--- src/rtl/river_crossing_pkg.sv ---
// rtl/river_crossing_pkg.sv - shared types for the river crossing engine
//
// Purpose: result-code and FSM-state enumerations used by the engine top
//          and its legality checker.
// Ports:   none (package).
package river_crossing_pkg;

  typedef enum logic [2:0] {
    RSP_OK         = 3'd0,
    RSP_EMPTY_BOAT = 3'd1,
    RSP_OVER_CAP   = 3'd2,
    RSP_NOT_AVAIL  = 3'd3,
    RSP_UNSAFE     = 3'd4,
    RSP_GAME_OVER  = 3'd5,
    RSP_NO_UNDO    = 3'd6
  } rsp_code_e;

  typedef enum logic [1:0] {
    ST_IDLE   = 2'd0,
    ST_CHECK  = 2'd1,
    ST_COMMIT = 2'd2
  } fsm_state_e;

endpackage

--- src/rtl/river_crossing_engine_if.sv ---
// rtl/river_crossing_engine_if.sv - request/response bundle of the river crossing engine
//
// Purpose: groups the move request handshake and the one-cycle result pulse.
// Signals: mv_valid/mv_ready/mv_undo/mv_m/mv_c  request from the front end
//          rsp_valid/rsp_code                    result back to the front end
// Modports: master = front end, slave = engine.
interface river_crossing_engine_if #(
  parameter int MW = 2,
  parameter int CW = 2
);

  logic          mv_valid;
  logic          mv_ready;
  logic          mv_undo;
  logic [MW-1:0] mv_m;
  logic [CW-1:0] mv_c;
  logic          rsp_valid;
  logic [2:0]    rsp_code;

  modport master (
    output mv_valid, mv_undo, mv_m, mv_c,
    input  mv_ready, rsp_valid, rsp_code
  );

  modport slave (
    input  mv_valid, mv_undo, mv_m, mv_c,
    output mv_ready, rsp_valid, rsp_code
  );

endinterface

--- src/rtl/river_crossing_engine_checker.sv ---
// rtl/river_crossing_engine_checker.sv - combinational legality check for one request
//
// Purpose: given the current game state, the undo history and a latched
//          request, produce the result code and the state that would be
//          committed on success.
// Ports:   left_m_i/left_c_i/boat_side_i/done_i   current game state
//          hist_*_i                               one-deep undo history
//          req_undo_i/req_m_i/req_c_i             latched request
//          code_o                                 result code
//          nxt_m_o/nxt_c_o/nxt_side_o             state to commit when code_o is OK
module river_crossing_checker
  import river_crossing_pkg::*;
#(
  parameter int NUM_M = 3,
  parameter int NUM_C = 3,
  parameter int CAP   = 2,
  localparam int MW = $clog2(NUM_M + 1),
  localparam int CW = $clog2(NUM_C + 1),
  localparam int SW = ((MW > CW) ? MW : CW) + 1
) (
  input  logic          [MW-1:0] left_m_i,
  input  logic          [CW-1:0] left_c_i,
  input  logic                   boat_side_i,
  input  logic                   done_i,
  input  logic                   hist_valid_i,
  input  logic          [MW-1:0] hist_m_i,
  input  logic          [CW-1:0] hist_c_i,
  input  logic                   hist_side_i,
  input  logic                   req_undo_i,
  input  logic          [MW-1:0] req_m_i,
  input  logic          [CW-1:0] req_c_i,
  output rsp_code_e              code_o,
  output logic          [MW-1:0] nxt_m_o,
  output logic          [CW-1:0] nxt_c_o,
  output logic                   nxt_side_o
);

  // Everything is widened to SW bits so sums and bank differences never wrap.
  logic [SW-1:0] lm, lc, rm, rc, qm, qc, sum, src_m, src_c;
  logic [SW-1:0] nlm, nlc, nrm, nrc;
  logic          avail, unsafe;

  always_comb begin
    lm    = SW'(left_m_i);
    lc    = SW'(left_c_i);
    rm    = SW'(NUM_M) - lm;
    rc    = SW'(NUM_C) - lc;
    qm    = SW'(req_m_i);
    qc    = SW'(req_c_i);
    sum   = qm + qc;
    src_m = boat_side_i ? rm : lm;
    src_c = boat_side_i ? rc : lc;
    avail = (qm <= src_m) && (qc <= src_c);
    // Post-move banks; only meaningful once availability holds.
    nlm   = boat_side_i ? (lm + qm) : (lm - qm);
    nlc   = boat_side_i ? (lc + qc) : (lc - qc);
    nrm   = SW'(NUM_M) - nlm;
    nrc   = SW'(NUM_C) - nlc;
    unsafe = ((nlm != '0) && (nlm < nlc)) || ((nrm != '0) && (nrm < nrc));
  end

  always_comb begin
    code_o     = RSP_OK;
    nxt_m_o    = left_m_i;
    nxt_c_o    = left_c_i;
    nxt_side_o = boat_side_i;
    if (req_undo_i) begin
      if (hist_valid_i) begin
        nxt_m_o    = hist_m_i;
        nxt_c_o    = hist_c_i;
        nxt_side_o = hist_side_i;
      end else begin
        code_o = RSP_NO_UNDO;
      end
    end else if (done_i) begin
      code_o = RSP_GAME_OVER;
    end else if (sum == '0) begin
      code_o = RSP_EMPTY_BOAT;
    end else if (32'(sum) > 32'(CAP)) begin
      code_o = RSP_OVER_CAP;
    end else if (!avail) begin
      code_o = RSP_NOT_AVAIL;
    end else if (unsafe) begin
      code_o = RSP_UNSAFE;
    end else begin
      nxt_m_o    = nlm[MW-1:0];
      nxt_c_o    = nlc[CW-1:0];
      nxt_side_o = ~boat_side_i;
    end
  end

endmodule

--- src/rtl/river_crossing_engine.sv ---
// rtl/river_crossing_engine.sv - interactive missionaries-and-cannibals game engine
//
// Purpose: holds bank/boat state, accepts one move or undo per three cycles,
//          checks it, commits legal moves and reports a result code.
// Ports:   CLK        clock, rising edge
//          RST        asynchronous active-low reset
//          clear      synchronous restart to the initial position
//          bus        request/response bundle (slave side)
//          left_m/left_c/boat_side  game state
//          move_cnt   saturating committed-move count
//          done       everyone is on the right bank
module river_crossing_engine
  import river_crossing_pkg::*;
#(
  parameter int NUM_M = 3,
  parameter int NUM_C = 3,
  parameter int CAP   = 2,
  parameter int CNT_W = 8,
  localparam int MW = $clog2(NUM_M + 1),
  localparam int CW = $clog2(NUM_C + 1)
) (
  input  logic                 CLK,
  input  logic                 RST,
  input  logic                 clear,
  river_crossing_engine_if.slave bus,
  output logic [MW-1:0]        left_m,
  output logic [CW-1:0]        left_c,
  output logic                 boat_side,
  output logic [CNT_W-1:0]     move_cnt,
  output logic                 done
);

  fsm_state_e       state_q, state_d;
  logic             req_undo_q, req_undo_d;
  logic [MW-1:0]    req_m_q, req_m_d;
  logic [CW-1:0]    req_c_q, req_c_d;
  rsp_code_e        code_q, code_d;
  logic [MW-1:0]    left_m_q, left_m_d;
  logic [CW-1:0]    left_c_q, left_c_d;
  logic             side_q, side_d;
  logic [MW-1:0]    hist_m_q, hist_m_d;
  logic [CW-1:0]    hist_c_q, hist_c_d;
  logic             hist_side_q, hist_side_d;
  logic             hist_valid_q, hist_valid_d;
  logic [CNT_W-1:0] cnt_q, cnt_d;
  logic             done_q, done_d;

  rsp_code_e        chk_code;
  logic [MW-1:0]    chk_m;
  logic [CW-1:0]    chk_c;
  logic             chk_side;

  river_crossing_checker #(
    .NUM_M(NUM_M),
    .NUM_C(NUM_C),
    .CAP  (CAP)
  ) u_checker (
    .left_m_i    (left_m_q),
    .left_c_i    (left_c_q),
    .boat_side_i (side_q),
    .done_i      (done_q),
    .hist_valid_i(hist_valid_q),
    .hist_m_i    (hist_m_q),
    .hist_c_i    (hist_c_q),
    .hist_side_i (hist_side_q),
    .req_undo_i  (req_undo_q),
    .req_m_i     (req_m_q),
    .req_c_i     (req_c_q),
    .code_o      (chk_code),
    .nxt_m_o     (chk_m),
    .nxt_c_o     (chk_c),
    .nxt_side_o  (chk_side)
  );

  // FSM state register
  always_ff @(posedge CLK or negedge RST) begin
    if (!RST) state_q <= ST_IDLE;
    else      state_q <= state_d;
  end

  // FSM next state; clear overrides everything, including a pending accept
  always_comb begin
    state_d = state_q;
    if (clear) begin
      state_d = ST_IDLE;
    end else begin
      case (state_q)
        ST_IDLE:   if (bus.mv_valid) state_d = ST_CHECK;
        ST_CHECK:  state_d = ST_COMMIT;
        ST_COMMIT: state_d = ST_IDLE;
        default:   state_d = ST_IDLE;
      endcase
    end
  end

  // FSM outputs
  always_comb begin
    bus.mv_ready  = (state_q == ST_IDLE);
    bus.rsp_valid = (state_q == ST_COMMIT);
    bus.rsp_code  = (state_q == ST_COMMIT) ? 3'(code_q) : 3'd0;
  end

  // Datapath next state. The commit happens on the CHECK->COMMIT edge so the
  // new position is already visible while the response pulse is high.
  always_comb begin
    req_undo_d   = req_undo_q;
    req_m_d      = req_m_q;
    req_c_d      = req_c_q;
    code_d       = code_q;
    left_m_d     = left_m_q;
    left_c_d     = left_c_q;
    side_d       = side_q;
    hist_m_d     = hist_m_q;
    hist_c_d     = hist_c_q;
    hist_side_d  = hist_side_q;
    hist_valid_d = hist_valid_q;
    cnt_d        = cnt_q;
    done_d       = done_q;
    if (clear) begin
      code_d       = RSP_OK;
      left_m_d     = MW'(NUM_M);
      left_c_d     = CW'(NUM_C);
      side_d       = 1'b0;
      hist_valid_d = 1'b0;
      cnt_d        = '0;
      done_d       = 1'b0;
    end else begin
      case (state_q)
        ST_IDLE: begin
          if (bus.mv_valid) begin
            req_undo_d = bus.mv_undo;
            req_m_d    = bus.mv_m;
            req_c_d    = bus.mv_c;
          end
        end
        ST_CHECK: begin
          code_d = chk_code;
          if (chk_code == RSP_OK) begin
            left_m_d = chk_m;
            left_c_d = chk_c;
            side_d   = chk_side;
            done_d   = (chk_m == '0) && (chk_c == '0) && chk_side;
            if (req_undo_q) begin
              hist_valid_d = 1'b0;
              if (cnt_q != '0) cnt_d = cnt_q - CNT_W'(1);
            end else begin
              hist_m_d     = left_m_q;
              hist_c_d     = left_c_q;
              hist_side_d  = side_q;
              hist_valid_d = 1'b1;
              if (cnt_q != {CNT_W{1'b1}}) cnt_d = cnt_q + CNT_W'(1);
            end
          end
        end
        default: ;
      endcase
    end
  end

  always_ff @(posedge CLK or negedge RST) begin
    if (!RST) begin
      req_undo_q   <= 1'b0;
      req_m_q      <= '0;
      req_c_q      <= '0;
      code_q       <= RSP_OK;
      left_m_q     <= MW'(NUM_M);
      left_c_q     <= CW'(NUM_C);
      side_q       <= 1'b0;
      hist_m_q     <= '0;
      hist_c_q     <= '0;
      hist_side_q  <= 1'b0;
      hist_valid_q <= 1'b0;
      cnt_q        <= '0;
      done_q       <= 1'b0;
    end else begin
      req_undo_q   <= req_undo_d;
      req_m_q      <= req_m_d;
      req_c_q      <= req_c_d;
      code_q       <= code_d;
      left_m_q     <= left_m_d;
      left_c_q     <= left_c_d;
      side_q       <= side_d;
      hist_m_q     <= hist_m_d;
      hist_c_q     <= hist_c_d;
      hist_side_q  <= hist_side_d;
      hist_valid_q <= hist_valid_d;
      cnt_q        <= cnt_d;
      done_q       <= done_d;
    end
  end

  assign left_m    = left_m_q;
  assign left_c    = left_c_q;
  assign boat_side = side_q;
  assign move_cnt  = cnt_q;
  assign done      = done_q;

endmodule

--- src/flat_wrapper.sv ---
// flat-port wrapper written by rule: the top's interface ports become plain ports
module river_crossing_engine_flat import river_crossing_pkg::*;
#(
  parameter int NUM_M = 3,
  parameter int NUM_C = 3,
  parameter int CAP   = 2,
  parameter int CNT_W = 8,
  localparam int MW = $clog2(NUM_M + 1),
  localparam int CW = $clog2(NUM_C + 1)
)
  (CLK, RST, clear, left_m, left_c, boat_side, move_cnt, done, bus_mv_valid, bus_mv_undo, bus_mv_m, bus_mv_c, bus_mv_ready, bus_rsp_valid, bus_rsp_code);
  river_crossing_engine_if #(.MW(2), .CW(2)) bus_i ();
  input  logic CLK;
  input  logic RST;
  input  logic clear;
  output logic [MW-1:0] left_m;
  output logic [CW-1:0] left_c;
  output logic boat_side;
  output logic [CNT_W-1:0] move_cnt;
  output logic done;
  input wire logic [$bits(bus_i.mv_valid)-1:0] bus_mv_valid;
  input wire logic [$bits(bus_i.mv_undo)-1:0] bus_mv_undo;
  input wire logic [$bits(bus_i.mv_m)-1:0] bus_mv_m;
  input wire logic [$bits(bus_i.mv_c)-1:0] bus_mv_c;
  output wire logic [$bits(bus_i.mv_ready)-1:0] bus_mv_ready;
  output wire logic [$bits(bus_i.rsp_valid)-1:0] bus_rsp_valid;
  output wire logic [$bits(bus_i.rsp_code)-1:0] bus_rsp_code;
  assign bus_i.mv_valid = bus_mv_valid;
  assign bus_i.mv_undo = bus_mv_undo;
  assign bus_i.mv_m = bus_mv_m;
  assign bus_i.mv_c = bus_mv_c;
  assign bus_mv_ready = bus_i.mv_ready;
  assign bus_rsp_valid = bus_i.rsp_valid;
  assign bus_rsp_code = bus_i.rsp_code;
  river_crossing_engine #(.NUM_M(NUM_M), .NUM_C(NUM_C), .CAP(CAP), .CNT_W(CNT_W)) u_core (.CLK(CLK), .RST(RST), .clear(clear), .bus(bus_i), .left_m(left_m), .left_c(left_c), .boat_side(boat_side), .move_cnt(move_cnt), .done(done));
endmodule
--- config.mk ---
export PLATFORM = ihp-sg13g2
export DESIGN_NAME = river_crossing_engine_flat
export DESIGN_NICKNAME = d
export VERILOG_FILES = /design/src/rtl/river_crossing_pkg.sv /design/src/rtl/river_crossing_engine_if.sv /design/src/rtl/river_crossing_engine_checker.sv /design/src/rtl/river_crossing_engine.sv /design/src/flat_wrapper.sv
export SDC_FILE = /design/constraint.sdc
export NUM_CORES = 1
export LEC_CHECK = 0
export ABC_AREA = 1
export BUFFER_PORTS_ARGS = -buffer_cell sg13g2_buf_2
export CAP_MARGIN = 20
export CORE_MARGIN = 25
export CORE_UTILIZATION = 55
export CTS_CLUSTER_DIAMETER = 100
export CTS_CLUSTER_SIZE = 5
export DETAILED_ROUTE_END_ITERATION = 10
export GPL_TIMING_DRIVEN = 1
export PLACE_DENSITY_LB_ADDON = 0.05
export SLEW_MARGIN = 40
export SYNTH_ARGS = -nofsm -noshare
export SYNTH_HDL_FRONTEND = slang
export SYNTH_HIERARCHICAL = 1
export SYNTH_SLANG_ARGS = --single-unit
--- constraint.sdc ---
create_clock -name CLK -period 4.4 [get_ports CLK]
set_input_delay 0.44 -clock CLK [delete_from_list [all_inputs] [get_ports CLK]]
set_output_delay 0.44 -clock CLK [all_outputs]
set_load 0.005 [all_outputs]
Word level (Yosys, flattened, before mapping). Index checks and enable logic that the tools add are counted.

RAM bits: 0. ROM bits: 0. Logic and storage cells: 119. Bits in latches: 0. Memories kept: 0. Register bits after elaboration: 30.

Divide/modulo/power cells: 0. Shift operators: 0. Eq/ne operators: 5. Muxes and demuxes: 60. Bitwise operators: 3. Add/subtract/negate cells: 11. $mul: 0. Reduce and logical (&&, ||, !) cells: 21. Order comparisons: 5.

Operator list (count): 2-to-1 mux 8 bit (6); 2-to-1 mux 2 bit (22); 2-to-1 mux 3 bit (14); 2-to-1 mux 1 bit (17); adder 2 x 2 -> 3 bit (3); nonzero test 3 bit (3); adder 8 x 1 -> 8 bit, second input constant (1); inequality test 8 bit, second input constant (1); AND reduction 4 bit (2); nonzero test 8 bit (1); subtractor 8 x 1 -> 8 bit, second input constant (1); less-or-equal comparator 2 x 3 -> 1 bit (2); logical NOT 2 bit (3); logical NOT 3 bit (2); less-than comparator 3 bit (2); inequality test 3 bit, second input constant (2); subtractor 2 x 2 -> 3 bit (2); subtractor 2 x 2 -> 3 bit, first input constant (2); subtractor 2 x 3 -> 3 bit, first input constant (2); logical AND 1 bit (5); one-hot mux 2 bit (2 select lines) (1); nonzero test 2 bit (2); greater-than comparator 3 x 2 -> 1 bit, second input constant (1); NOT 1 bit (3); 5 further kinds (5).

Depth between registers and ports, before layout. Gate-level depths: netlist of run 1.

Depth in word-level cells: 18. Depth in mapped cells: 20. Mapped depth without buffers: 20.

By module. Netlist of run 1, hierarchy kept.

Modules (own cells, without submodules): river_crossing_engine (instances 1, area each 2806.9 µm², sequential area each 1469.7 µm², cells an instance 181); river_crossing_checker (instances 1, area each 894.3 µm², sequential area each 0.0 µm², cells an instance 98).

Least setup slack after synthesis of run 1. No wires, ideal clock.

Path type: reg-to-reg. Start point: register u_core.side_q (netlist: u_core/boat_side). End point: register u_core.cnt_q[1] (netlist: u_core/move_cnt[1]). Data arrival time: 1629 ps. Cell stages (with the launch flop): 20. Required time: 4272 ps. Slack: 2642 ps. Period minus slack after synthesis: 1758 ps. Library setup time: 128 ps. Cell sequence: dfrbpq_1 buf_8 xnor2_1 nand2_2 xnor2_1 nor2_1 a21oi_1 nand2_2 nand2_2 nand3_1 a21oi_1 nor2_1 nand2_2 nand2_2 nand2_2 nor2b_2 inv_4 nor2_2 nand3b_1 o21ai_1.

Cells in the longest elaborated chain, start to end: 14. Elaborated cells between the ends (all ways): 25. Classes of those cells: add/sub (2); order compare (4); mux (10); reduce/logical (9).

Ends and longest elaborated chain: start, declared (RTL line river_crossing_engine.sv:40) `logic side_q, side_d;`; start signal, assigned (RTL line river_crossing_engine.sv:182) `side_q <= side_d;`; 2-to-1 mux 3 bit, on equally long branches (RTL line river_crossing_engine_checker.sv:55, river_crossing_engine_checker.sv:56); subtractor 2 x 3 -> 3 bit, on equally long branches (RTL line river_crossing_engine_checker.sv:57, river_crossing_engine_checker.sv:58); less-than comparator 3 bit / nonzero test 3 bit (equally long branches) (RTL line river_crossing_engine_checker.sv:59) `unsafe = ((nlm != '0) && (nlm < nlc)) || ((nrm != '0) && (nrm < nrc));`; logical AND 1 bit (RTL line river_crossing_engine_checker.sv:59); logical OR 1 bit (RTL line river_crossing_engine_checker.sv:59); 2-to-1 mux 3 bit (RTL line river_crossing_engine_checker.sv:83) `end else if (unsafe) begin`; 2-to-1 mux 3 bit (*) (RTL line river_crossing_engine_checker.sv:81) `end else if (!avail) begin`; 2-to-1 mux 3 bit (*) (RTL line river_crossing_engine_checker.sv:79) `end else if (32'(sum) > 32'(CAP)) begin`; 2-to-1 mux 3 bit (*) (RTL line river_crossing_engine_checker.sv:77) `end else if (sum == '0) begin`; 2-to-1 mux 3 bit (*) (RTL line river_crossing_engine_checker.sv:75) `end else if (done_i) begin`; 2-to-1 mux 3 bit (*) (RTL line river_crossing_engine_checker.sv:67) `if (req_undo_i) begin`; named net u_core.chk_code[2] (RTL line river_crossing_engine.sv:48) `rsp_code_e chk_code;`; logical NOT 3 bit (*) (RTL line river_crossing_engine.sv:138) `if (chk_code == RSP_OK) begin`; nonzero test 2 bit (no line) (*); AND reduction 4 bit (no line) (*); end signal, assigned (RTL line river_crossing_engine.sv:187) `cnt_q <= cnt_d;`; end, declared (RTL line river_crossing_engine.sv:45) `logic [CNT_W-1:0] cnt_q, cnt_d;`.

The timed path passes the listed nets; every way through them passes the cells marked *. A chain may end at the register's enable or synchronous reset.

Worst setup path after layout of run 1.
Start point: register u_core.side_q (netlist: u_core/boat_side). End point: register u_core.cnt_q[7] (netlist: u_core/move_cnt[7]).

The elaborated chain is that of the path after synthesis.

==> results, run 1 <==
- The run finished with clean final reports.
- The area of the core is 0.00644 sq mm.
- The required time of the worst setup path is 4500 ps.
- The maximum clock frequency is 471 MHz.
- Synthesis produced 279 cells.
- The kind of critical path is reg2reg.
- The category of the worst setup path launch point is a flip-flop.
- The worst clock skew is 6.11 ps.
- The CTS tree is built.
- A synthesized cell averages 13.3 sq um.
- The transition at the pin with the smallest max-transition slack is 358 ps.
- The max-fanout violation count is 0.
- Dividing the detail-routed wire length by the instance count gives 20.4 um.
- The global routing's busiest layer is Metal2.
- The tool flagged a number of max-cap violations equal to 0.
- During placement, the flow inserted port buffers numbering 27.
- In the global route stage, Metal2 resource usage came out at 0.126.
- The clock net sink count is 30.
- The die covers 0.0174 sq mm.
- In the global route stage, overall resource usage came out at 0.0545.
- The net count after synthesis is 288.
- For this run, the register share of the synthesized area comes to 0.397.
- The largest net degree at the start of global routing is 9.
- The initial antenna violation count is 0.
- Setup repair after global routing left no endpoint under its margin.
- The number of I/O pins is 28.
- The global-route wire length before repair is 10,900 um.
- The number of diodes is 0.
- The total standard cell area after synthesis is 0.00370 sq mm.
- After clock tree synthesis, the flow added hold-fix buffers numbering 0.
- In this run the static leakage power is 160 nW.
- The number of hold violations in the final report was 0.
- The number of flip-flops and latches in the synthesized netlist is 30.
- For this run the aggregate overflow at the end of global routing stands at 0.
- The global-route track usage on Metal4 is 0.
- The number of gates resized after cts is 0.
- The floorplan die width is 132 um.
- The number of global-route vias before repair is 1,921.
- The effective utilization at floorplan is 0.575.
- At the end of routability-driven placement, the weighted congestion stood at 0.503.
- Setup violations remaining at the end of the flow were counted as 0.
- At the later pin of the worst-skew pair, clock insertion delay measures 220 ps.
- The root buffer selected by CTS is sg13g2_buf_4.
- The maximum clock insertion buffer count is 2.
- In this run the worst path has a maximum fanout of 8.
- The sum of negative setup slack is 0 ps.
- In this run the core area contains 21 standard-cell rows.
- The number of nets at the end of the flow is 331.
- Wires add up to 6560 um.
- The number of tap cells added at floorplan is 0.
- The number of buffers inserted during clock tree synthesis is 9.
- The number of DRC violations after detailed routing is 0.
- The routed layout has 1,846 vias.
- Summing internal, switching and leakage power gives 911 uW.
- The post-CTS clock slew at the launch and capture registers of the worst setup and hold paths is 40 ps.
- The smallest clock period supported by the final layout is computed as 2120 ps.
- Compared with the post-synthesis result, the final layout area differs by 10.5%.
- The y dimension of the die is 132 um.
- The H-tree was split into 3 levels.
- The worst endpoint data arrival time is 2220 ps.
- The ratio of routed vias to standard cells is 5.73.
- The post-route antenna net violation count is 0.
- The post-synthesis cell type count is 29.
- After legalization and detailed placement, the total HPWL measured 5170 um.
- The share of the clock period used by the worst path is 0.482.
- The final-report max-slew violation count is 0.
- The register-to-register setup slack is 2280 ps.
- The worst setup path is captured at a flip-flop.
- The violation count after the first detailed-route iteration is 82.
- The buffers inserted during post-CTS setup optimization is 0.
- Measured against its own limit, the worst slew margin works out to 0.857.
- For this run, global-route usage on Metal3 was measured as 0.0952.
- The type of the worst min-delay path is reg2reg.
- The number of warning messages in the yosys log is 5.
- VDD sags by at most 0.00164 V.
- The pre-antenna-repair detailed-routing pass consisted of 4 iterations.
- The share of cells above drive strength 1 is 0.174.
- The areal power density over the cells is 223 mW/mm^2.
per-stage QoR:
step	hold slack, ps	cell area, sq um	worst slack, ps	util	instances
global placement	260	3950	2380	0.613	311
detailed placement	269	3950	2310	0.613	311
floorplan	258	3700	2640	-	279
global route	298	4090	1990	0.635	322
finish	277	4090	2280	0.635	322
CTS	275	4090	2290	0.635	322
final cells by class:
cell class                      instances  area [sq um]
Fill cell                             366          2350
Multi-Input combinational cell        204          1930
Sequential cell                        30          1470
Timing Repair Buffer                   36           310
Inverter                               41           243
Clock buffer                            9           131
Clock inverter                          2          10.9
cells by family after synthesis:
family	after synthesis	share of synthesized area
AND/OR/NAND/NOR	140	0.317
buffers and inverters	45	0.0824
multiplexers	4	0.0196
AO/OA/AOI/OAI	40	0.105
XOR/XNOR	20	0.0784
flip-flops	30	0.397
Yosys cell counts, drive strengths merged:
cell    number  area (sq um)
nor3         7          63.5
nor4         2          21.8
o21ai       23           209
inv         41           243
and2         4          36.3
xor2        10           145
a21o         3          39.9
xnor2       10           145
nand3       23           209
nor2b        4          39.9
nand2b       7          63.5
buf          4          61.7
a22oi        5          54.2
nand4        1          10.9
mux2         4          72.6
nand2       68           533
dfrbpq      30          1470
nor2        22           171
a21oi        9          87.1
nand3b       2          25.4
final timing paths:
path,start,to,cells after the start
hold reg to reg,u_core/left_c[0],u_core/hist_c_q[0],1
setup / recovery,u_core/boat_side,u_core/move_cnt[7],20
hold / removal,u_core/left_c[0],u_core/hist_c_q[0],1
max in group asynchronous,RST,u_core/code_q[1],3
min in group asynchronous,RST,u_core/move_cnt[6],1
setup reg to reg,u_core/boat_side,u_core/move_cnt[7],20
layer usage:
layer,wire (um),vias up,part of all wire
Metal1,-,1003,-
Metal2,3320,824,0.51
Metal3,3160,19,0.48
Metal4,71,0,0.011
Metal5,0,-,0
sequential cells by signal, indices dropped and copies added (netlist names), 2 cells and up:
register,cells
u_core/left_c,2
u_core/req_m_q,2
u_core/hist_m_q,2
u_core/left_m,2
u_core/hist_c_q,2
u_core/move_cnt,8
u_core/req_c_q,2
u_core/state_q,2
u_core/code_q,3
placed cells by master (no fill, tap or decap):
cell type	instances
sg13g2_inv_2	1
sg13g2_xnor2_1	10
sg13g2_nand2_1	57
sg13g2_nand2_2	11
sg13g2_a21o_1	2
sg13g2_a22oi_1	5
sg13g2_nand4_1	1
sg13g2_dfrbpq_1	30
sg13g2_nor2_2	3
sg13g2_mux2_1	4
sg13g2_buf_4	9
sg13g2_nor2b_1	3
sg13g2_nand2b_1	7
sg13g2_and2_1	4
sg13g2_a21o_2	1
sg13g2_nand3_1	23
sg13g2_xor2_1	10
sg13g2_nor4_1	2
sg13g2_a21oi_1	8
sg13g2_inv_4	1
sg13g2_nor2_1	19
sg13g2_buf_1	9
sg13g2_nor2b_2	1
sg13g2_nand3b_1	2
sg13g2_o21ai_1	23
sg13g2_inv_1	40
sg13g2_nor3_1	7
sg13g2_inv_8	1
sg13g2_buf_2	27
sg13g2_a21oi_2	1
worst max-delay path, stage by stage (launching register included):
cell             delay (ps)
sg13g2_dfrbpq_1         230
sg13g2_buf_1            160
sg13g2_xnor2_1          150
sg13g2_nand2_2           90
sg13g2_nand2_1           50
sg13g2_nand2_1          100
sg13g2_nand2_1           60
sg13g2_nand3_1           80
sg13g2_nand2_1           50
sg13g2_nand2_2           50
sg13g2_nand3_1           50
sg13g2_a21oi_1           80
sg13g2_nor2_1            90
sg13g2_nand2_2           70
sg13g2_nand2_2          100
sg13g2_nand2_2           70
sg13g2_nor2b_2           80
sg13g2_buf_1            190
sg13g2_nand3_1          120
sg13g2_nand2_1           40
sg13g2_nor2b_1           80
report_power, final:
group,internal (mW),switching (mW)
Clock,0.0760,0.0660
Sequential,0.440,0.0458
Combinational,0.128,0.155
Total,0.644,0.267
No activity file was read; power rests on OpenSTA's default activity.
==> run 2, diff against run 1 <==
==> constraint.sdc (replaced) <==
create_clock -name CLK -period 2.1 [get_ports CLK]
set_input_delay 0.21 -clock CLK [delete_from_list [all_inputs] [get_ports CLK]]
set_output_delay 0.21 -clock CLK [all_outputs]
set_load 0.005 [all_outputs]
==> results, run 2 (synthesis gave the netlist of run 1 again) <==
- The flow ran to the end, and the final reports show no timing, DRC or antenna violations.
- The Metal3 global-route usage is 0.0903 (-0.00485).
- The number of inserted filler cells in the final layout is 357 (-2.5%).
- Walking the worst path, the cells encountered are buf_2, xor2_1, and2_1, nor2_1, a21oi_2, nand3_1, nor2b_1, nand3_1, a21oi_1, nor2_1, nand2_2, nand2_2, nand2_2, nor2b_2, buf_1, nand3_1, nand2_1, nor2b_1.
- The clock net sink count is 30 (unchanged).
- The share of the clock period used by the worst path is 0.911 (+0.429).
- The areal power density over the cells is 460 mW/mm^2 (+110%).
- The root buffer cell chosen for the clock tree is sg13g2_buf_4.
- The maximum clock frequency came to 523 MHz (+11%).
- The endpoint class of the critical path is a flip-flop.
- The initial antenna violation count is 0 (unchanged).
- The total of hold buffers inserted after clock tree synthesis was 0 (unchanged).
- The Metal4 wirelength from detailed routing is 145 um (+100%).
- The number of global-route vias before repair is 1,833 (-4.6%).
- The largest fanout on the critical path is 6 (-2).
- The Metal2 track utilization from global routing is 0.135 (+0.00868).
- The total die area is 0.0174 sq mm (unchanged).
- The maximum clock insertion buffer count is 2 (unchanged).
- The total buffers and inverters traversed by the critical path is 2 (unchanged).
- The number of DRC violations after detailed routing is 0 (unchanged).
- The post-route antenna net violation count is 0 (unchanged).
- The kind of cell adding the most delay to the critical path is simple AND/OR/NAND/NOR gates.
- The remaining global-route overflow came to 0 (unchanged).
- The setup-violating endpoint count in the final report is 0 (unchanged).
- The average wire per cell in the routed design is 20.3 um (-0.28%).
- The final-report max-slew violation count is 0 (unchanged).
- The worst clock skew is 4.88 ps (-1.22 ps).
- The y dimension of the die is 132 um (unchanged).
- The total wirelength of the detailed-routed design is 6680 um (+1.9%).
- The required time of the worst setup path is 2210 ps (-2290 ps).
- The global-route wire length before repair is 10,700 um (-1.5%).
- The leakage power came to 159 nW (-0.66%).
- The Metal2 routed wirelength after detailed routing is 3470 um (+4.4%).
- The worst setup path is launched from a flip-flop.
- The number of buffers inserted during clock tree synthesis is 9 (unchanged).
- The floorplan die width is 132 um (unchanged).
- The area taken by flip-flops and latches is 0.00147 sq mm (unchanged).
- The number of nets at the end of the flow is 338 (+2.1%).
- The area used by multi-input combinational logic was 0.00193 sq mm (unchanged).
- The number of rows created at floorplan came to 21 (unchanged).
- The max-cap check violation count is 0 (unchanged).
- The worst setup margin came to 187 ps (-2090 ps).
- The clock insertion delay at the later pin of the skew report is 220 ps (about the same).
- The library cell used most frequently in the layout, excluding fill and tap cells, is sg13g2_nand2_1.
- The Metal3 wire length was 3070 um (-3.0%).
- The via count of the routed design was 1,822 (-1.3%).
- The number of diodes came to 0 (unchanged).
- The type of the worst min-delay path is in2reg.
- The number of flip-flops under the largest register name is 8 (unchanged).
- The post-CTS clock slew at the launch and capture registers of the worst setup and hold paths came to 40 ps (about the same).
- TritonCTS built the clock tree.
- The setup slack at placement is 108 ps (-2210 ps).
- The sum of negative setup slack came to 0 ps (unchanged).
- The number of port buffers was 27 (unchanged).
- Setup repair after global routing could not meet its margin everywhere.
- The area growth from synthesis to layout is 12.0%.
- The ratio of routed vias to standard cells is 5.54 (-3.4%).
- The number of iterations in the first detailed-routing pass was 4 (unchanged).
- The share of cells above drive strength 1 is 0.176 (+0.00238).
- The worst endpoint data arrival time is 2020 ps (-200 ps).
- The largest net degree at the start of global routing is 9 (unchanged).
- The final RePlAce weighted congestion is 0.508 (+1.0%).
- The number of tap cells added at floorplan is 0 (unchanged).
- The number of I/O pins came to 28 (unchanged).
- The aggregate global-route resource usage is 0.0550 (+0.000516).
- The effective utilization at floorplan is 0.575 (unchanged).
- The transition at the pin with the smallest max-transition slack is 361 ps (+3.27 ps).
- The shortest period the worst path allows is 1910 ps (-209 ps).
- The worst supply voltage drop on vdd is 0.00442 V (+170%).
- The slowest cell on the critical path is sg13g2_dfrbpq_1.
- The global-route track usage on Metal4 is 0 (unchanged).
- The kind of critical path is reg2reg.
- The worst-case headroom to the max-slew limit came to 0.856 (-0.00130).
- The area of the core is 0.00644 sq mm (unchanged).
- The biggest cell delay along the critical path is 240 ps (about the same).
- The number of hold violations in the final report is 0 (unchanged).
- The detailed placer's ending HPWL came to 5410 um (+4.7%).
- The violation count after the first detailed-route iteration is 126 (+54%).
- The max-fanout violation count is 0 (unchanged).
- The global routing's busiest layer is Metal2.
- The library cells used most frequently in the layout, excluding fill and tap cells, are 57 x sg13g2_nand2_1, 40 x sg13g2_inv_1, 30 x sg13g2_dfrbpq_1.
- The number of H-tree levels came to 3 (unchanged).
[run 2: path summary, 6_finish.rpt]
path | cells after the start | end | slack, ps | start
max | 18 | u_core/move_cnt[7] | 190 | u_core/boat_side
min | 3 | u_core/req_undo_q | 170 | bus_mv_undo
max reg2reg | 18 | u_core/move_cnt[7] | 190 | u_core/boat_side
min reg2reg | 1 | u_core/hist_m_q[0] | 270 | u_core/left_m[0]
max in group asynchronous | 3 | u_core/code_q[2] | 1420 | RST
min in group asynchronous | 2 | u_core/hist_m_q[1] | 410 | RST
[run 2: metal layers]
layer | part of all wire | vias to the layer above
Metal3 | 0.46 | 25
Metal5 | 0 | -
Metal2 | 0.52 | 783
Metal1 | - | 1014
Metal4 | 0.022 | 0
[run 2: worst min-delay path: cells and delay by family]
family                 cells  cell delay (ps)
buffers and inverters      1               50
AND/OR/NAND/NOR            1               30
AO/OA/AOI/OAI              1               30
[run 2: layout make-up]
type	count	area share
Clock inverter	2	0.00263
Clock buffer	9	0.0315
Sequential cell	30	0.354
Inverter	41	0.0586
Timing Repair Buffer	43	0.0880
Multi-Input combinational cell	204	0.465
[run 2: per-stage QoR]
step	utilization	instance area [sq um]	hold slack [ps]	cells	total power, mW
after floorplan	-	3700	258	279	1.45
after global placement	0.618	3980	259	315	1.61
after detailed placement	0.618	3980	262	315	1.62
after CTS	0.640	4120	163	326	1.92
after global routing	0.644	4150	148	329	2.03
final	0.644	4150	174	329	1.91
[run 2: power by group]
part | switching [mW] | total (mW) | internal [mW]
registers | 0.0954 | 1.02 | 0.922
logic | 0.328 | 0.600 | 0.272
clock network | 0.131 | 0.290 | 0.159
[run 2: what timing repair did]
item                       4_1_cts  5_1_grt
setup endpoints to repair        0       10
gates resized for setup          0        2
setup buffers                    0        3
==> run 3, diff against run 2 <==
--- a/config.mk
+++ b/config.mk
@@ -9,7 +9,7 @@
 export BUFFER_PORTS_ARGS = -buffer_cell sg13g2_buf_2
 export CAP_MARGIN = 20
 export CORE_MARGIN = 25
-export CORE_UTILIZATION = 55
+export CORE_UTILIZATION = 44
 export CTS_CLUSTER_DIAMETER = 100
 export CTS_CLUSTER_SIZE = 5
 export DETAILED_ROUTE_END_ITERATION = 10
@@ -18,5 +18,4 @@
 export SLEW_MARGIN = 40
 export SYNTH_ARGS = -nofsm -noshare
 export SYNTH_HDL_FRONTEND = slang
-export SYNTH_HIERARCHICAL = 1
 export SYNTH_SLANG_ARGS = --single-unit
==> results, run 3 <==
- The clock net sink count came to 30 (unchanged).
- Sorting the synthesized cells by area gives the leading types as sg13g2_dfrbpq_1 40%, sg13g2_nand2_1 9.8%, sg13g2_o21ai_1 5.9%, sg13g2_a21oi_1 5.6%, sg13g2_nor2_1 5.3%.
- The aggregate global-route resource usage is 0.0517 (-0.00329).
- Clock tree synthesis selected as its root buffer the cell sg13g2_buf_4.
- The share of cells above drive strength 1 came to 0.176 (+0.000179).
- sg13g2_nand2_1 is the most common cell in the netlist.
- The cell depth of the worst min-delay path is 3 (unchanged).
- The shortest period the worst path allows is 1780 ps (-131 ps).
- The cell total after placement came to 312 (-0.95%).
- The worst-case headroom to the max-slew limit is 0.861 (+0.00460).
- The share of the clock period used by the worst path is 0.849 (-0.0625).
- The buffers inserted during post-CTS setup optimization is 0 (unchanged).
- The number of gates resized after cts is 0 (unchanged).
- The clock insertion delay at the later pin of the skew report is 220 ps (about the same).
- The number of instances in the synthesized netlist is 280 (+0.36%).
- The post-layout instance count excluding filler cells is 323 (-1.8%).
- The design internal power is 1.26 mW (-7.1%).
- The maximum clock insertion buffer count was 2 (unchanged).
- The total of hold buffers inserted after clock tree synthesis was 0 (unchanged).
- The power consumption came to 1.74 mW (-9.0%).
- The number of hold violations in the final report came to 0 (unchanged).
- The number of buffers inserted during clock tree synthesis was 9 (unchanged).
- The setup-violating endpoint count in the final report came to 0 (unchanged).
- The biggest area contributor in the post-synthesis netlist is sg13g2_dfrbpq_1.
- The clock power share is 0.170 (+0.018).
- The y dimension of the die is 142 um (+7.4%).
- The detailed placer's ending HPWL came to 5640 um (+4.3%).
- The total standard cell area after synthesis is 0.00371 sq mm (+0.15%).
- The number of flip-flops and latches in the synthesized netlist was 30 (unchanged).
- The largest net degree at the start of global routing is 9 (unchanged).
- The post-CTS clock slew at the launch and capture registers of the worst setup and hold paths came to 40 ps (about the same).
- Setup repair after global routing left no endpoint under its margin.
- The global-route wire length before repair came to 11,500 um (+7.4%).
- The average wire per cell in the routed design is 21.6 um (+6.4%).
- The net count after synthesis is 289 (+0.35%).
- The proportion of synthesized chip area in sequential cells is 0.397 (-0.000575).
- The leakage power is 257 nW (+61%).
- The floorplan die width is 142 um (+7.4%).
- The number of cell instances on the worst register-to-register path is 15 (-3).
- The final-report max-slew violation count is 0 (unchanged).
- The commonest non-fill, non-tap cell in the layout is sg13g2_nand2_1.
- The worst setup margin is 318 ps (+131 ps).
- The cell area after placement came to 0.00393 sq mm (-1.2%).
- The commonest cells after synthesis are 50 x sg13g2_nand2_1, 35 x sg13g2_inv_1, 30 x sg13g2_dfrbpq_1, 27 x sg13g2_nor2_1, 24 x sg13g2_o21ai_1.
- The transition at the pin with the smallest max-transition slack is 350 ps (-11.5 ps).
- The violation count after the first detailed-route iteration is 82 (-35%).
- Leaving out fill and tap cells, the most frequent cells in the layout are 50 x sg13g2_nand2_1, 37 x sg13g2_inv_1, 30 x sg13g2_dfrbpq_1.
- The area growth from synthesis to layout is 9.84%.
- The number of iterations in the first detailed-routing pass was 4 (unchanged).
- The sum of negative setup slack is 0 ps (unchanged).
- The number of flip-flops under the largest register name is 8 (unchanged).
- In the synthesized netlist the dominant register cell turns out to be sg13g2_dfrbpq_1.
- The number of diodes is 0 (unchanged).
- The setup slack at placement is 358 ps (+250 ps).
- The number of global-route vias before repair is 1,980 (+8.0%).
- The number of DRC violations after detailed routing is 0 (unchanged).
- The register share of total power is 0.554 (+0.021).
- The number of port buffers is 27 (unchanged).
- The run finished with clean final reports.
- The via count of the routed design is 1,834 (+0.66%).
- The worst clock skew is 5.21 ps (+0.326 ps).
- The critical path is of the reg2reg type.
- The post-synthesis cell type count is 28 (-3.4%).
- The worst endpoint data arrival time is 1870 ps (-150 ps).
- The power share of the combinational group was 0.276 (-0.039).
- The number of rows created at floorplan is 23 (+9.5%).
- The largest fanout on the critical path came to 8 (+2).
- The effective utilization at floorplan is 0.468 (-0.107).
- The areal power density over the cells came to 426 mW/mm^2 (-7.3%).
- The final RePlAce weighted congestion is 0.497 (-2.2%).
- The area share of the leading cell type in the synthesized netlist came to 0.397 (-0.000575).
- The worst supply voltage drop on vdd was 0.00677 V (+53%).
- The remaining global-route overflow came to 0 (unchanged).
- The total wirelength of the detailed-routed design is 6980 um (+4.5%).
- The total die area is 0.0201 sq mm (+15%).
- The number of nets at the end of the flow is 332 (-1.8%).
- The initial antenna violation count was 0 (unchanged).
- TritonCTS built the clock tree.
- The power dissipated by switching net loads came to 479 uW (-14%).
- The area of the core came to 0.00793 sq mm (+23%).
- The share of total power consumed by net switching is 0.276 (-0.0146).
- The post-route antenna net violation count is 0 (unchanged).
- The required time of the worst setup path came to 2180 ps (-30 ps).
- The average cell area after synthesis is 13.2 sq um (-0.21%).
- The final instance area was 0.00407 sq mm (-1.8%).
- The number of tap cells added at floorplan is 0 (unchanged).
- The max-cap check violation count was 0 (unchanged).
- The path class of the tightest hold or removal check is in2reg.
- The ratio of routed vias to standard cells is 5.68 (+2.5%).
- The number of I/O pins is 28 (unchanged).
- The endpoint class of the critical path is a flip-flop.
- The number of H-tree levels is 3 (unchanged).
- The category of the worst setup path launch point is a flip-flop.
- The max-fanout violation count is 0 (unchanged).
- The maximum clock frequency was 561 MHz (+7.4%).
- The number of warning messages in the yosys log came to 1 (-4).
run 3: cell count changes after synthesis, sizes merged, moves of 2 or more:
| cell | before | now |
|---|---|---|
| nand2 | 68 | 62 |
| xnor2 | 10 | 6 |
| inv | 41 | 37 |
| a21oi | 9 | 25 |
| nor2 | 22 | 32 |
| a22oi | 5 | 7 |
| buf | 4 | 7 |
| nand3 | 23 | 11 |
| nor3 | 7 | 5 |
| nor2b | 4 | 8 |
| and2 | 4 | 2 |
| nand2b | 7 | 4 |
run 3: logic make-up (layout without fill, tap and decap cells):
kind of cell / count (synthesis) / in the layout / synth area share
and+or+nand+nor: 128 / 128 / 0.286
muxes: 3 / 3 / 0.0147
AOI/OAI and AO/OA: 58 / 58 / 0.150
xor gates and xnor gates: 17 / 17 / 0.0666
DFF: 30 / 30 / 0.397
buffers and inverters: 44 / 87 / 0.0857
run 3: worst paths after layout:
| check | start | end | slack [ps] |
|---|---|---|---|
| max in group asynchronous | RST | u_core.hist_m_q[1] | 1450 |
| min in group asynchronous | RST | u_core.code_q[1] | 210 |
| worst min register to register | u_core.hist_m_q[1] | u_core.hist_m_q[1] | 290 |
| worst min-delay path | bus_mv_m[0] | u_core.req_m_q[0] | 170 |
| worst max register to register | u_core.boat_side | u_core.hist_c_q[1] | 320 |
| worst max-delay path | u_core.boat_side | u_core.hist_c_q[1] | 320 |
run 3: final cells by class:
class                           count  area, sq um
Fill cell                         482         3860
Multi-Input combinational cell    206         1920
Sequential cell                    30         1470
Timing Repair Buffer               39          332
Inverter                           37          209
Clock buffer                        9          131
Clock inverter                      2         10.9
run 3: routing by layer:
layer / GRT usage / wire length, um
Metal4: 0.000465 / 144
Metal2: 0.122 / 3480
Metal5: 0.000904 / 0
Metal3: 0.0873 / 3360
run 3: critical path: stages, from the launching register on:
cell             delay (ps)
sg13g2_dfrbpq_1         310
sg13g2_inv_4             60
sg13g2_nand2_2           40
sg13g2_nand3_1          110
sg13g2_nand2_1           70
sg13g2_nand2_2           70
sg13g2_o21ai_1          100
sg13g2_nand3_1          110
sg13g2_nand3_1           80
sg13g2_nand2_2           60
sg13g2_nand2_2           40
sg13g2_nand2_2           70
sg13g2_nor2_2           110
sg13g2_nand2_1          130
sg13g2_buf_1            160
sg13g2_o21ai_1          110
run 3: stage by stage:
stage	util	hold WS, ps
finish	0.514	172
global route	0.514	150
CTS	0.514	164
detailed placement	0.496	287
global placement	0.496	277
floorplan	-	268
run 3: power by group through the flow:
| stage | clock [mW] | combinational [mW] | sequential, mW |
|---|---|---|---|
| 2_1_floorplan | 0 | 0.361 | 0.949 |
| 3_3_place_gp | 0 | 0.475 | 0.970 |
| 3_5_place_dp | 0 | 0.479 | 0.970 |
| 4_1_cts | 0.303 | 0.482 | 0.963 |
| 5_1_grt | 0.329 | 0.548 | 0.973 |
| 6_report | 0.295 | 0.479 | 0.962 |
